[config.mk]
export PLATFORM = asap7
export DESIGN_NAME = buffer_escrita
export DESIGN_NICKNAME = d
export VERILOG_FILES = /design/src/rtl/buffer_escrita.sv
export SDC_FILE = /design/constraint.sdc
export NUM_CORES = 1
export LEC_CHECK = 0
export BUFFER_PORTS_ARGS = -buffer_cell BUFx2_ASAP7_75t_R
export CORE_UTILIZATION = 40
export CORNER = TC
export DETAILED_ROUTE_END_ITERATION = 10
export PLACE_DENSITY_LB_ADDON = 0.15
export SLEW_MARGIN = 20
export SYNTH_ARGS = -nofsm -noshare
export SYNTH_HDL_FRONTEND = slang
export SYNTH_SLANG_ARGS = --single-unit
[constraint.sdc]
# times in ps, capacitances in fF
create_clock -name clk -period 740 [get_ports clk]
set_input_delay 222 -clock clk [delete_from_list [all_inputs] [get_ports clk]]
set_output_delay 222 -clock clk [all_outputs]
set_load 1 [all_outputs]
[src/rtl/buffer_escrita.sv]
// buffer_escrita
// Write-side front end for the 8x8 register bank. Result writes arrive through a
// valid/ready handshake and are queued in a small circular FIFO of {addr, data}.
// One entry per cycle is drained into a registered output stage that drives the
// bank write port. Because the bank cannot see a same-edge write on its read
// ports, the block also forwards the newest pending value for two queried
// addresses.
//
// Ports
//   clk, rst             clock, synchronous active-high reset
//   inValid/inReady      producer handshake; inAdd/inDado carry the request
//   stall                hold the bank write port (no drain this cycle)
//   flush                discard every queued entry
//   wrEn/addWr/dadoWr    registered bank write port
//   addQ1/addQ2          addresses the bank is reading this cycle
//   hit1/hit2, fwd1/fwd2 pending-write hit flags and newest pending data
//   count                entries held in the FIFO (output register excluded)
module buffer_escrita #(
    parameter int DW    = 8,
    parameter int AW    = 3,
    parameter int DEPTH = 4
) (
    input  logic                     clk,
    input  logic                     rst,
    input  logic                     inValid,
    output logic                     inReady,
    input  logic [AW-1:0]            inAdd,
    input  logic [DW-1:0]            inDado,
    input  logic                     stall,
    input  logic                     flush,
    output logic                     wrEn,
    output logic [AW-1:0]            addWr,
    output logic [DW-1:0]            dadoWr,
    input  logic [AW-1:0]            addQ1,
    input  logic [AW-1:0]            addQ2,
    output logic                     hit1,
    output logic                     hit2,
    output logic [DW-1:0]            fwd1,
    output logic [DW-1:0]            fwd2,
    output logic [$clog2(DEPTH):0]   count
);

    localparam int PW = $clog2(DEPTH);
    localparam int CW = PW + 1;

    logic [AW-1:0] addr_mem_r [DEPTH];
    logic [DW-1:0] data_mem_r [DEPTH];
    logic [PW-1:0] wr_ptr_r;
    logic [PW-1:0] rd_ptr_r;
    logic [CW-1:0] count_r;
    logic          wr_en_r;
    logic [AW-1:0] add_wr_r;
    logic [DW-1:0] dado_wr_r;

    logic          full_s;
    logic          empty_s;
    logic          ready_s;
    logic          push_s;
    logic          pop_s;
    logic          hit1_s;
    logic          hit2_s;
    logic [DW-1:0] fwd1_s;
    logic [DW-1:0] fwd2_s;

    // Handshake and FIFO control; a full FIFO refuses a push even when it pops.
    always_comb begin
        full_s  = (count_r == CW'(DEPTH));
        empty_s = (count_r == {CW{1'b0}});
        ready_s = !full_s && !flush;
        push_s  = inValid && ready_s;
        pop_s   = !stall && !flush && !empty_s;
    end

    // FIFO storage; contents beyond count are never observed, so no reset.
    always_ff @(posedge clk) begin
        if (push_s && !rst) begin
            addr_mem_r[wr_ptr_r] <= inAdd;
            data_mem_r[wr_ptr_r] <= inDado;
        end
    end

    // Pointers and occupancy; pointers wrap naturally since DEPTH is a power of two.
    always_ff @(posedge clk) begin
        if (rst || flush) begin
            wr_ptr_r <= {PW{1'b0}};
            rd_ptr_r <= {PW{1'b0}};
            count_r  <= {CW{1'b0}};
        end else begin
            if (push_s) begin
                wr_ptr_r <= wr_ptr_r + PW'(1'b1);
            end
            if (pop_s) begin
                rd_ptr_r <= rd_ptr_r + PW'(1'b1);
            end
            case ({push_s, pop_s})
                2'b10:   count_r <= count_r + CW'(1'b1);
                2'b01:   count_r <= count_r - CW'(1'b1);
                default: count_r <= count_r;
            endcase
        end
    end

    // Registered bank write port; address/data hold while stalled or flushed.
    always_ff @(posedge clk) begin
        if (rst) begin
            wr_en_r   <= 1'b0;
            add_wr_r  <= {AW{1'b0}};
            dado_wr_r <= {DW{1'b0}};
        end else if (flush || stall) begin
            wr_en_r   <= 1'b0;
        end else if (!empty_s) begin
            wr_en_r   <= 1'b1;
            add_wr_r  <= addr_mem_r[rd_ptr_r];
            dado_wr_r <= data_mem_r[rd_ptr_r];
        end else begin
            wr_en_r   <= 1'b0;
        end
    end

    // Forwarding: scan oldest (output register) to newest FIFO entry so the
    // last match seen is the most recently pushed one.
    always_comb begin
        logic [PW-1:0] idx_v;
        logic          vld_v;
        logic          m1_v;
        logic          m2_v;
        idx_v  = {PW{1'b0}};
        vld_v  = 1'b0;
        m1_v   = wr_en_r && (add_wr_r == addQ1);
        m2_v   = wr_en_r && (add_wr_r == addQ2);
        hit1_s = m1_v;
        hit2_s = m2_v;
        fwd1_s = m1_v ? dado_wr_r : {DW{1'b0}};
        fwd2_s = m2_v ? dado_wr_r : {DW{1'b0}};
        for (int i = 0; i < DEPTH; i++) begin
            idx_v  = rd_ptr_r + PW'(i);
            vld_v  = (CW'(i) < count_r);
            m1_v   = vld_v && (addr_mem_r[idx_v] == addQ1);
            m2_v   = vld_v && (addr_mem_r[idx_v] == addQ2);
            hit1_s = hit1_s | m1_v;
            hit2_s = hit2_s | m2_v;
            fwd1_s = m1_v ? data_mem_r[idx_v] : fwd1_s;
            fwd2_s = m2_v ? data_mem_r[idx_v] : fwd2_s;
        end
    end

    assign inReady = ready_s;
    assign wrEn    = wr_en_r;
    assign addWr   = add_wr_r;
    assign dadoWr  = dado_wr_r;
    assign count   = count_r;
    assign hit1    = hit1_s;
    assign hit2    = hit2_s;
    assign fwd1    = fwd1_s;
    assign fwd2    = fwd2_s;

endmodule

### Word level (Yosys, flattened, before mapping)

Memories as Yosys holds them, arrays and structs flattened. A register that Yosys moved wholly into a read port is not among the register bits.
Index checks and enable logic that the tools add are counted.

| word-level totals | value |
|---|---|
| bits in registers | 19 |
| memory bits (writable) | 44 |
| word-level logic and storage cells | 85 |
| memories | 2 |

| operators by class | value |
|---|---|
| add/subtract/negate cells | 6 |
| $lt $le $gt $ge | 4 |
| eq/ne operators | 13 |
| multiplexer cells | 18 |
| bitwise gates (word level) | 10 |
| reduce and logical (&&, ||, !) cells | 26 |

Memories:

| memory | words | bits a word | rd ports | clocked after memory_dff | wr ports | line | text |
|---|---|---|---|---|---|---|---|
| data_mem_r | 4 | 8 | 4 | 1 | 1 | 47 | `logic [DW-1:0] data_mem_r [DEPTH];` |
| addr_mem_r | 4 | 3 | 4 | 1 | 1 | 46 | `logic [AW-1:0] addr_mem_r [DEPTH];` |

Operators by type and width:

| kind | count |
|---|---|
| $mux W8 | 10 |
| $eq A3 B3 Y1 | 10 |
| $logic_and A1 B1 Y1 | 15 |
| $mux W2 | 4 |
| $or A1 B1 Y1 | 8 |
| $lt A1 B3 Y1 const A | 2 |
| $lt A2 B3 Y1 const A | 2 |
| $pmux W3 S2 | 1 |
| $logic_not A1 Y1 | 5 |
| $add A2 B1 Y2 const B | 2 |
| $add A2 B2 Y2 const B | 2 |
| $add A3 B1 Y3 const B | 1 |
| $eq A3 B3 Y1 const B | 1 |
| $logic_not A3 Y1 | 1 |
| $mux W1 | 3 |
| $sub A3 B1 Y3 const B | 1 |
| $eq A2 B1 Y1 const B | 1 |
| $eq A2 B2 Y1 const B | 1 |
| $logic_or A1 B1 Y1 | 2 |
| $not A1 Y1 | 2 |
| $reduce_and A2 Y1 | 1 |
| $reduce_bool A2 Y1 | 1 |
| $reduce_or A2 Y1 | 1 |

### Longest topological paths before layout

Gate-level depths: netlist of run 1.

| logic depth | value |
|---|---|
| word-level depth | 7 |
| mapped depth | 11 |

### Least setup slack after synthesis of run 1

No wires, ideal clock.

| path | value |
|---|---|
| path kind | in2out |
| start point | in addQ2[1] |
| end point | out fwd2[6] |
| data arrival time | 496.2 ps |
| data required time | 518.0 ps |
| path slack | 21.8 ps |
| stages on the path | 10 |
| buffers on the path | 3 |
| cells stage by stage | BUFx2 -> NOR2x1 -> OA211x2 -> AO21x1 -> OR3x1 -> OR3x1 -> BUFx6f -> BUFx6f -> OA221x2 -> AO221x1 |

| between the ends | value |
|---|---|
| longest elaborated chain between the ends | 7 |
| elaborated cells on any way between the ends | 15 |
| classes of those cells | eq/ne: 5; mux: 5; reduce/logical: 5 |

RTL lines:

| item | line | text |
|---|---|---|
| from (decl) | 35 | `input logic [AW-1:0] addQ2,` |
| $eq A3 B3 Y1 | 130 | `m2_v = wr_en_r && (add_wr_r == addQ2);` |
| $logic_and A1 B1 Y1 | 130 |  |
| $mux W8 | 134 | `fwd2_s = m2_v ? dado_wr_r : {DW{1'b0}};` |
| $mux W8 (3 in series) | 143 | `fwd2_s = m2_v ? data_mem_r[idx_v] : fwd2_s;` |
| $mux W8 * | 143 |  |
| to (decl) | 39 | `output logic [DW-1:0] fwd2,` |

Mark *: on every way between the ends. The rest lies on a longest branch, timed or not.

### Final worst setup path of run 1

| path | value |
|---|---|
| start point | in addQ2[1] |
| end point | out fwd2[7] |

Same word-level chain as after synthesis.

==> summary.md, run 1 <==
| Metric | Value |
|---|---|
| Slowest stage cell, crit path | OA221x2 |
| Worst hold endpoint | data_mem_r[0][7] |
| Slew @ Worst Pin | 208 ps |
| Worst Setup Start Kind | input port |
| Final setup margin | 10.9 ps |
| Drt wl/cell | 2.32 um |
| HPWL reported at the end of detailed placement | ~1600 um |
| CP arrival | 507 ps |
| Antenna cells | 0 |
| Switching share of power | 32.8% |
| WP buf/inv | 4 |
| Largest net degree at the start of global routing | 63 |
| Max Transition Viols Final | 0 |
| Sink Count | 65 |
| M3 routed WL | 920 um |
| Sequential fraction of the synthesis area | 22.2% |
| Synth area leader | DFFHQNx1 |
| Hold_sp | data_mem_r[0][7] |
| Async SR Flop Fraction | 0% |
| Syn_nets | 762 |
| Number of global-route vias before repair | slightly below 6000 |
| Cts-stage hold buffer count | 0 |
| Pwr/cell area | 3410 nW/um2 |
| IO Count | 56 |
| Sequential Power Share | a little over two fifths |
| Worst reg2reg endpoint | data_mem_r[2][2] |
| Most frequent cells after synthesis | 106 x AO21x1, 77 x NOR2x1, 65 x DFFHQNx1 |
| Final setup fails | 0 |
| Mapped Cells | 740 |
| Reg clk slew, reported paths | 24 ps |
| M2 Routed Length | 944 um |
| Crit path max fanout | 17 |
| # rows | 53 |
| Hold Path Stages | 2 |
| Chip Width | approximately 17 um |
| Port buffer count | 55 |
| Drt first pass iters | 4 |
| Die height | 16.6 um |
| Total CTS buffers | 9 |
| Status | complete, no violations |
| CORE AREA | between 200 and 250 um2 |
| Leakage | about 0.089 uW |
| Residual DRC count | 0 |
| Critical path capture point type | output port |
| Top-count cell post-synth | AO21x1 |
| Layout cell share with drive strength beyond 1 | a little over a third |
| Hold crit path type | register to register |
| Root buffer cell | BUFx4 |
| First-pass GRT wire length | 3130 um |
| Final nets | 792 |
| Worst path cell trace | BUFx2, BUFx3, AND2x2, AO21x1, OR3x1, OR3x1, BUFx6f, OA221x2, AO221x1, BUFx2 |
| DR WL M4 | around 150 um |
| First DRT Iteration DRCs | 155 |
| H-tree level count | 3 |
| Fmax achieved | 1370 MHz |
| Rel. slew slack | 35.1% |
| Max IR drop VDD | 1.21 mV |
| Max Cap Violations | 0 |
| Clock latency on the worst-skew pair | 65 ps |
| Clock skew | 4.63 ps |
| Die ar. | 276 um2 |
| Worst R2R Setup Slack | 372 ps |
| Total Routing Usage GR | 8.75% |
| Routed Antenna Nets | 0 |
| Comb pwr share | 29.7% |
| Number of cells on the critical path | 10 |
| Core Util, Final | 44.1% |
| RSZ-0062 raised after global routing | no |
| Commonest register cell after synthesis | DFFHQNx1 |
| Final Routed Wirelength | 2050 um |
| Remaining global-route overflow | 0 |
| Dpl ws | -7.75 ps |
| Avg Cell Area, Syn | 0.116 um2 |
| Reg2Reg Depth | 6 |
| Crit path max-delay family | simple AND/OR/NAND/NOR gates |
| Pint | 211 uW |
| Synth warn | 1 |
| Min cycle time layout | 729 ps |
| Final-report hold violation count | 0 |
| Area Growth Syn to Fin | 7.71% |
| Synth Cell Area | 85.5 um2 |
| Max Root-Sink Buffers | 2 |
| Largest cells by area after synthesis | DFFHQNx1 22%, AO21x1 11%, NOR2x1 7.9% |
| Worst EP required | 518 ps |
| CP max stage delay | 40 ps |
| Reg2Reg Launch Point | count[2] |
| P_sw | 103 uW |
| Synth unique cells | 39 |
| CTS tree | built |
| Total number of vias | 6849 |
| Crit path kind | input port to output port |
| Initial Util | 41.0% |
| Top-area cell type share of the netlist area | 22.2% |
| Yosys reg bits | 65 |
| Clock share of power | 28.4% |
| DR vias/cell | 7.77 |
| Placer Congestion | 0.596 |
| Tcrit/Tclk final | 98.5% |
how the worst max path moves through the flow:
stage	startpoint	to	slack (ps)
6_report	addQ2[1]	fwd2[7]	11
5_1_grt	register	fwd2[7]	3
4_1_cts	addQ2[0]	fwd2[7]	10
3_5_place_dp	addQ2[0]	fwd2[7]	-8
3_3_place_gp	addQ2[0]	fwd2[7]	-3
2_1_floorplan	addQ2[1]	fwd2[6]	22
cells in the final DEF, fill, tap and decap left out, types with 2 or more instances in the layout:
cell,count
NAND3x2,2
OA21x2,32
AO21x1,106
AOI22x1,2
AO211x2,5
OR2x2,7
INVx1,64
OA221x2,13
OA211x2,51
OR5x1,4
BUFx6f,5
AO221x1,26
AOI21x1,6
XNOR2x2,18
BUFx4,9
NOR2x1,77
XOR2x2,3
AOI211x1,4
AO33x2,3
INVx3,2
BUFx3,14
NAND2x1,61
NOR3x1,6
AND4x1,15
OAI21x1,10
NAND3x1,2
OR3x1,21
AND2x2,48
OAI22x1,2
DFFHQNx1,64
AND3x1,23
BUFx2,55
OR4x1,2
state kept, by name, summed over array words and instances (netlist names), named ones only:
name        cells
wrEn            1
addr_mem_r     12
addWr           3
dadoWr          8
rd_ptr_r        2
wr_ptr_r        2
data_mem_r     32
count           3
stage by stage:
| step | area (um2) | instances | hold slack (ps) | power, uW | setup TNS (ps) |
|---|---|---|---|---|---|
| 2_1_floorplan | 85.5 | 740 | 70.2 | 212 | 0 |
| 3_3_place_gp | 89.4 | 861 | 72.1 | 226 | -5.83 |
| 3_5_place_dp | 89.4 | 861 | 73.4 | 227 | -33.2 |
| 4_1_cts | 91.4 | 877 | 73.6 | 314 | 0 |
| 5_1_grt | 92.1 | 881 | 76.5 | 324 | 0 |
| 6_report | 92.1 | 881 | 72.8 | 314 | 0 |
layout make-up:
| class | count | area [um2] |
|---|---|---|
| repair buffers | 74 | 5.96 |
| fillers | 1089 | 117 |
| clock inverters | 4 | 0.365 |
| inverters | 65 | 2.86 |
| multi-input cells | 555 | 59.2 |
| clock buffers | 12 | 1.68 |
| well taps | 106 | 3.09 |
| flip-flops and latches | 65 | 19.0 |
power by group through the flow:
stage	sequential (uW)	combinational (uW)	clock, uW
floorplan	133	78.9	0
global placement	136	90.4	0
detailed placement	136	91.6	0
CTS	131	91.9	90.3
global route	132	97.6	93.9
finish	131	93.4	89.2
logic make-up (layout without fill, tap and decap cells):
family | Yosys count | in the layout | synth area share [%]
XOR/XNOR | 22 | 22 | 4.14
buffers and inverters | 121 | 155 | 8.92
flip-flops | 65 | 65 | 22.2
AO/OA/AOI/OAI | 263 | 263 | 35.7
AND/OR/NAND/NOR | 269 | 270 | 29.0
layer usage:
| metal | share of wire (%) | global-route usage [%] | up-vias |
|---|---|---|---|
| M6 | 0 | 0 | 0 |
| M2 | 46 | 22.8 | 3755 |
| M3 | 45 | 16.0 | 382 |
| M5 | 1.5 | 1.54 | 0 |
| M4 | 7.4 | 2.24 | 34 |
| M1 | - | - | 2678 |
| M7 | 0 | 0 | - |
tightest hold or removal path, delay by kind of cell (launching register included):
family,cells,cell delay [ps]
compound gates,1,19
simple gates,1,14
flops,1,56
repair_timing:
action,4_1_cts,5_1_grt
pin swaps,0,1
gates resized for setup,1,1
setup buffers,0,1
cloned,0,1
endpoints found under the setup margin,7,4
Power figures use the tool's default switching activity.
==> run 2, diff against run 1 <==
==> constraint.sdc (replaced) <==
# times in ps, capacitances in fF
create_clock -name clk -period 605 [get_ports clk]
set_input_delay 181.5 -clock clk [delete_from_list [all_inputs] [get_ports clk]]
set_output_delay 181.5 -clock clk [all_outputs]
set_load 1 [all_outputs]
==> run 2 against run 1 <==
The flow now finishes with violations (negative setup slack). Sequential share of layout area down 1.3 points. Final cell count up 5.1%. Flip-flop and latch count unchanged. Total power up 26%. Global-route usage up 0.24 points. Clock power up 26%.
==> summary.md, run 2 (synthesized netlist as in run 1, its figures left out) <==
| Metric | Value |
|---|---|
| Status | finished, violations left (was complete, no violations) |
| Failing checks | negative setup slack |
| Dpl ws | -30.4 ps (was -7.75 ps) |
| Slowest stage cell, crit path | OR3x1 (was OA221x2) |
| RSZ-0062 raised after global routing | yes (was no) |
| Largest net degree at the start of global routing | 63 (unchanged) |
| Max Root-Sink Buffers | 2 (unchanged) |
| Most frequent cells in the layout | 103 x AO21x1, 75 x NOR2x1, 63 x DFFHQNx1 (was 106 x AO21x1, 77 x NOR2x1, 64 x INVx1, 64 x DFFHQNx1, 61 x NAND2x1) |
| Slew @ Worst Pin | 206 ps (was 208 ps) |
| Crit path max fanout | 4 (was 17) |
| Worst R2R Setup Slack | 237 ps (was 372 ps) |
| Min cycle time layout | ~630 ps |
| Crit path kind | input port to output port (unchanged) |
| Hold Path Stages | 2 (unchanged) |
| CP max stage delay | 42 ps (was 40 ps) |
| HPWL reported at the end of detailed placement | 1620 um (was 1570 um) |
| H-tree level count | 3 (unchanged) |
| Cts-stage hold buffer count | 0 (unchanged) |
| Reg2Reg Depth | 6 (unchanged) |
| Drt first pass iters | 5 (was 4) |
| Chip Width | 16.6 um (unchanged) |
| Critical path capture point type | output port (unchanged) |
| Residual DRC count | 0 (unchanged) |
| Remaining global-route overflow | 0 (unchanged) |
| Final setup fails | 17 (was 0) |
| Clock skew | 4.45 ps (was 4.63 ps) |
| IO Count | 56 (unchanged) |
| Number of global-route vias before repair | 6207 (was 5958) |
| WP buf/inv | 3 (was 4) |
| Drt wl/cell | 2.28 um (was 2.32 um) |
| Total CTS buffers | 9 (unchanged) |
| Placer Congestion | 0.588 (was 0.596) |
| Most common cell after layout, fill and taps aside | AO21x1 (unchanged) |
| Crit path max-delay family | compound AO/OA/AOI/OAI gates (was simple AND/OR/NAND/NOR gates) |
| Max IR drop VDD | 1.42 mV (was 1.21 mV) |
| Reg2Reg Launch Point | count[2] (unchanged) |
| Worst hold endpoint | data_mem_r[0][7] (unchanged) |
| Fmax achieved | 1580 MHz |
| Total number of vias | 7077 (was 6849) |
| Total Routing Usage GR | 8.99% (was 8.75%) |
| Final-report hold violation count | 0 (unchanged) |
| DP Area | 92.8 um2 (was 89.4 um2) |
| Core Util, Final | 47.1% (was 44.1%) |
| Initial Util | 41.0% (unchanged) |
| Pwr Total | 397 uW (was 314 uW) |
| CP arrival | 452 ps (was 507 ps) |
| Setup TNS | -361 ps (was 0 ps) |
| Area Growth Syn to Fin | 14.9% (was 7.71%) |
| Largest register FFs | 32 (unchanged) |
| Pwr/cell area | 4040 nW/um2 (was 3410 nW/um2) |
| Clock latency on the worst-skew pair | 65 ps (about the same) |
| Leakage | 0.101 uW (was 0.0890 uW) |
| Worst Setup Start Kind | input port (unchanged) |
| Storage cell area | 19.0 um2 (about the same) |
| Max Cap Violations | 0 (unchanged) |
| # rows | 53 (unchanged) |
| First DRT Iteration DRCs | 198 (was 155) |
| Rel. slew slack | 35.8% (was 35.1%) |
| Final setup margin | -28.3 ps (was 10.9 ps) |
| Tcrit/Tclk final | 105% |
| Die ar. | 276 um2 (unchanged) |
| Reg clk slew, reported paths | 25 ps (was 24 ps) |
| Final cell area excluding filler cells | 98.3 um2 (was 92.1 um2) |
| Biggest register | data_mem_r (unchanged) |
| Hold_sp | data_mem_r[0][7] (unchanged) |
| Final nets | 837 (was 792) |
| DR vias/cell | 7.64 (was 7.77) |
| First-pass GRT wire length | 3230 um (was 3130 um) |
| Hold crit path type | register to register (unchanged) |
| Die height | 16.6 um (unchanged) |
| Antenna cells | 0 (unchanged) |
| Root buffer cell | BUFx4 (unchanged) |
| Worst reg2reg endpoint | data_mem_r[2][7] (was data_mem_r[2][2]) |
| Final Routed Wirelength | 2110 um (was 2050 um) |
| Max Transition Viols Final | 0 (unchanged) |
| Port buffer count | 55 (unchanged) |
| Routed Antenna Nets | 0 (unchanged) |
| Worst path cell trace | BUFx12f, NOR2x2, OA211x2, AO21x1, OR3x1, OR3x1, BUFx3, OA221x2, AO221x1, BUFx3 (was BUFx2, BUFx3, AND2x2, AO21x1, OR3x1, OR3x1, BUFx6f, OA221x2, AO221x1, BUFx2) |
| CTS tree | built (unchanged) |
| Fill count | 1083 (was 1089) |
| Layout cell share with drive strength beyond 1 | 40.9% (was 35.9%) |
| Sink Count | 65 (unchanged) |
| Worst EP required | 424 ps (was 518 ps) |
| Footprint of the multi-input gates | 59.6 um2 (was 59.2 um2) |
| CORE AREA | 209 um2 (unchanged) |
run 2: cell types whose count changed in the layout (fill, tap and decap cells not counted), moves of 3 or more:
cell | previous run | this run
INVx1 | 64 | 61
BUFx6f | 5 | 15
AO21x1 | 106 | 103
BUFx3 | 14 | 57
AO21x2 | 0 | 3
INVx2 | 1 | 4
BUFx2 | 55 | 39
run 2: power breakdown:
part	leakage [uW]	internal [uW]	total (uW)	switching, uW
combinational	0.0840	64.9	124	59.4
clock	0.00273	55.2	112	56.6
sequential	0.0145	144	161	16.0
run 2: repair_timing:
action / in CTS / in global routing
cloned: 4 / 1
pin swaps: 29 / 7
setup buffers: 7 / 6
endpoints found under the setup margin: 18 / 18
gates resized for setup: 39 / 15
run 2: final cells by class:
cell class / count / share of cell area (%)
well taps: 106 / 3.15
multi-input cells: 555 / 60.7
repair buffers: 119 / 11.6
clock inverters: 5 / 0.727
flip-flops and latches: 65 / 19.3
inverters: 65 / 2.95
clock buffers: 11 / 1.59
run 2: how the worst max path moves through the flow:
stage                startpoint  endpoint  slack (ps)  cells past startpoint
finish                 addQ2[1]   fwd2[2]         -28                     10
global route        rd_ptr_r[0]   fwd2[0]         -34                     11
CTS                    addQ2[1]   fwd2[2]         -30                     10
detailed placement     addQ2[1]   fwd2[3]         -30                     10
global placement       addQ2[1]   fwd2[5]         -28                     10
floorplan              addQ2[1]   fwd2[6]         -11                     10
run 2: through the flow:
stage / std cells / hold WS (ps)
6_report: 926 / 71.9
5_1_grt: 926 / 75.6
4_1_cts: 920 / 72.3
3_5_place_dp: 893 / 72.1
3_3_place_gp: 893 / 72.0
2_1_floorplan: 740 / 70.2
run 2: worst register-to-register path: stages, from the launching register on:
cell and delay (ps):
DFFHQNx1 79, INVx1 33, AOI21x1 26, AND2x2 41, AND4x1 114, NOR2x1 42, AO21x1 28
run 2: metal layers:
layer,vias up,global-route usage [%],routed length [um]
M3,362,16.9,981
M6,0,0,0
M1,2767,-,-
M2,3908,23.2,958
M4,40,1.84,133
M7,-,0,0
M5,0,1.67,36
==> run 3, diff against run 2 <==
==> constraint.sdc (replaced) <==
# times in ps, capacitances in fF
create_clock -name clk -period 590 [get_ports clk]
set_input_delay 177 -clock clk [delete_from_list [all_inputs] [get_ports clk]]
set_output_delay 177 -clock clk [all_outputs]
set_load 1 [all_outputs]
==> run 3 against run 2 <==
Critical path depth unchanged. The run still ends with negative setup slack unresolved. Wire length shrank 0.85%. Combinational power grew 3%. Flip-flop and latch count unchanged. Clock power barely moved. Worst hold slack better by 0.88 ps. Global-route usage shrank 0.050 points. Die area unchanged. Final cell count grew 0.54%. Count of clock-buffer cells in the layout unchanged. Largest cell class unchanged. Sequential share of layout area shrank 0.19 points.
==> summary.md, run 3 (synthesized netlist as in run 1, its figures left out) <==
| Metric | Value |
|---|---|
| Number of global-route vias before repair | 6149 (was 6207) |
| RSZ-0062 raised after global routing | yes (unchanged) |
| Root buffer cell | BUFx4 (unchanged) |
| First-pass GRT wire length | 3220 um (was 3230 um) |
| Cts-stage hold buffer count | 0 (unchanged) |
| Die ar. | 276 um2 (unchanged) |
| Reg clk slew, reported paths | 25 ps (about the same) |
| HPWL reported at the end of detailed placement | 1610 um (was 1620 um) |
| Biggest register | data_mem_r (unchanged) |
| Crit path kind | input port to output port (unchanged) |
| Max IR drop VDD | 1.49 mV (was 1.42 mV) |
| Rel. slew slack | 64.7% (was 35.8%) |
| Fill count | 1101 (was 1083) |
| Area Growth Syn to Fin | 16.2% (was 14.9%) |
| Tcrit/Tclk final | 106% |
| H-tree level count | 3 (unchanged) |
| DR vias/cell | 7.56 (was 7.64) |
| Critical path capture point type | output port (unchanged) |
| CORE AREA | 209 um2 (unchanged) |
| Hold crit path type | register to register (unchanged) |
| Remaining global-route overflow | 0 (unchanged) |
| Final Routed Wirelength | 2090 um (was 2110 um) |
| Layout cell share with drive strength beyond 1 | 42.1% (was 40.9%) |
| Total Routing Usage GR | 8.94% (was 8.99%) |
| First DRT Iteration DRCs | 210 (was 198) |
| Clock skew | 4.09 ps (was 4.45 ps) |
| DR WL M4 | 142 um (was 133 um) |
| # rows | 53 (unchanged) |
| Fmax achieved | 1600 MHz |
| Residual DRC count | 0 (unchanged) |
| CP arrival | 448 ps (was 452 ps) |
| Crit path max fanout | 17 (was 4) |
| Placed cell count | 902 (was 893) |
| Failing checks | negative setup slack (unchanged) |
| Placer Congestion | 0.615 (was 0.588) |
| Slew @ Worst Pin | 113 ps (was 206 ps) |
| Leakage | 0.103 uW (was 0.101 uW) |
| Sink Count | 65 (unchanged) |
| Drt first pass iters | 4 (was 5) |
| Final setup fails | 18 (was 17) |
| Largest net degree at the start of global routing | 63 (unchanged) |
| Final-report hold violation count | 0 (unchanged) |
| Largest register FFs | 32 (unchanged) |
| Initial Util | 41.0% (unchanged) |
| Worst R2R Setup Slack | 256 ps (was 237 ps) |
| IO Count | 56 (unchanged) |
| Port buffer count | 55 (unchanged) |
| Core Util, Final | 47.6% (was 47.1%) |
| Clock latency on the worst-skew pair | 64 ps (was 65 ps) |
| CP max stage delay | 40 ps (was 42 ps) |
| Final setup margin | -34.5 ps (was -28.3 ps) |
| Drt wl/cell | 2.25 um (was 2.28 um) |
| Slowest stage cell, crit path | OA221x2 (was OR3x1) |
| Chip Width | 16.6 um (unchanged) |
| CTS tree | built (unchanged) |
| Antenna cells | 0 (unchanged) |
| Worst path cell trace | BUFx3, NOR2x1, OA211x2, AO21x1, OR3x1, OR3x1, BUFx6f, OA221x2, AO221x1, BUFx3 (was BUFx12f, NOR2x2, OA211x2, AO21x1, OR3x1, OR3x1, BUFx3, OA221x2, AO221x1, BUFx3) |
| M3 routed WL | 957 um (was 981 um) |
| Min cycle time layout | 625 ps |
| Max Root-Sink Buffers | 2 (unchanged) |
| Pwr/cell area | 4090 nW/um2 (was 4040 nW/um2) |
| Max Transition Viols Final | 0 (unchanged) |
| Max Cap Violations | 0 (unchanged) |
| Status | finished, violations left (unchanged) |
| Final Non-Filler Cells | 931 (was 926) |
| Most common cell after layout, fill and taps aside | AO21x1 (unchanged) |
| Final nets | 842 (was 837) |
| Total number of vias | 7037 (was 7077) |
| Die height | 16.6 um (unchanged) |
| Worst Setup Start Kind | input port (unchanged) |
| Routed Antenna Nets | 0 (unchanged) |
| Total CTS buffers | 9 (unchanged) |
| Most frequent cells in the layout | 102 x AO21x1, 75 x NOR2x1, 66 x BUFx3 (was 103 x AO21x1, 75 x NOR2x1, 63 x DFFHQNx1) |
| Worst EP required | 413 ps (was 424 ps) |
| M2 Routed Length | 951 um (was 958 um) |
-- run 3: cell count changes in the layout (fill, tap and decap cells not counted), sizes merged --
cell and delta:
BUF +5
-- run 3: what timing repair did --
| item | 4_1_cts | 5_1_grt |
|---|---|---|
| pin swaps | 27 | 19 |
| cloned | 6 | 1 |
| setup endpoints to repair | 18 | 18 |
| setup buffers | 4 | 2 |
| resized for setup | 50 | 8 |
-- run 3: critical path: cells and delay by family --
family,cells,cell delay [ps]
buffers and inverters,3,60
AOI/OAI and AO/OA,4,131
and+or+nand+nor,3,73
-- run 3: cell type report --
class,count,area (um2),area share (%)
inverter,65,2.92,2.94
timing repair buffer,124,11.9,12.0
sequential,65,19.0,19.1
clock inverter,5,0.714,0.719
multi-input combinational,555,60.1,60.5
clock buffer,11,1.56,1.57
tap,106,3.09,3.11
-- run 3: power breakdown --
group	internal [uW]	leakage [uW]	switching (uW)
Clock	56.6	0.00273	56.6
Combinational	66.8	0.0860	60.6
Sequential	148	0.0145	16.9
Total	272	0.103	134
-- run 3: path summary, 6_finish.rpt --
kind,start,end,cells past startpoint
setup reg to reg,count[0],register,6
setup / recovery,addQ2[1],fwd2[7],10
hold reg to reg,data_mem_r[0][7],data_mem_r[0][7],2
hold / removal,data_mem_r[0][7],data_mem_r[0][7],2
-- run 3: metrics by stage --
step	instance area [um2]	setup WS, ps	hold WS (ps)	power, uW	TNS (ps)
global route	99.3	-44.9	75.5	418	-686
CTS	98.8	-32.7	73.5	406	-461
detailed placement	93.9	-37.9	73.3	293	-559
floorplan	86.3	-17.0	70.2	267	-65.8
finish	99.3	-34.5	72.8	406	-461
global placement	93.9	-35.1	72.1	291	-521
-- run 3: per-layer routing --
metal	global-route usage (%)	vias to the layer above	part of all wire, %
M1	-	2776	-
M2	22.9	3856	45
M3	16.9	354	46
M4	1.94	51	6.8
M5	1.73	0	2.0
M6	0	0	0
M7	0	-	0
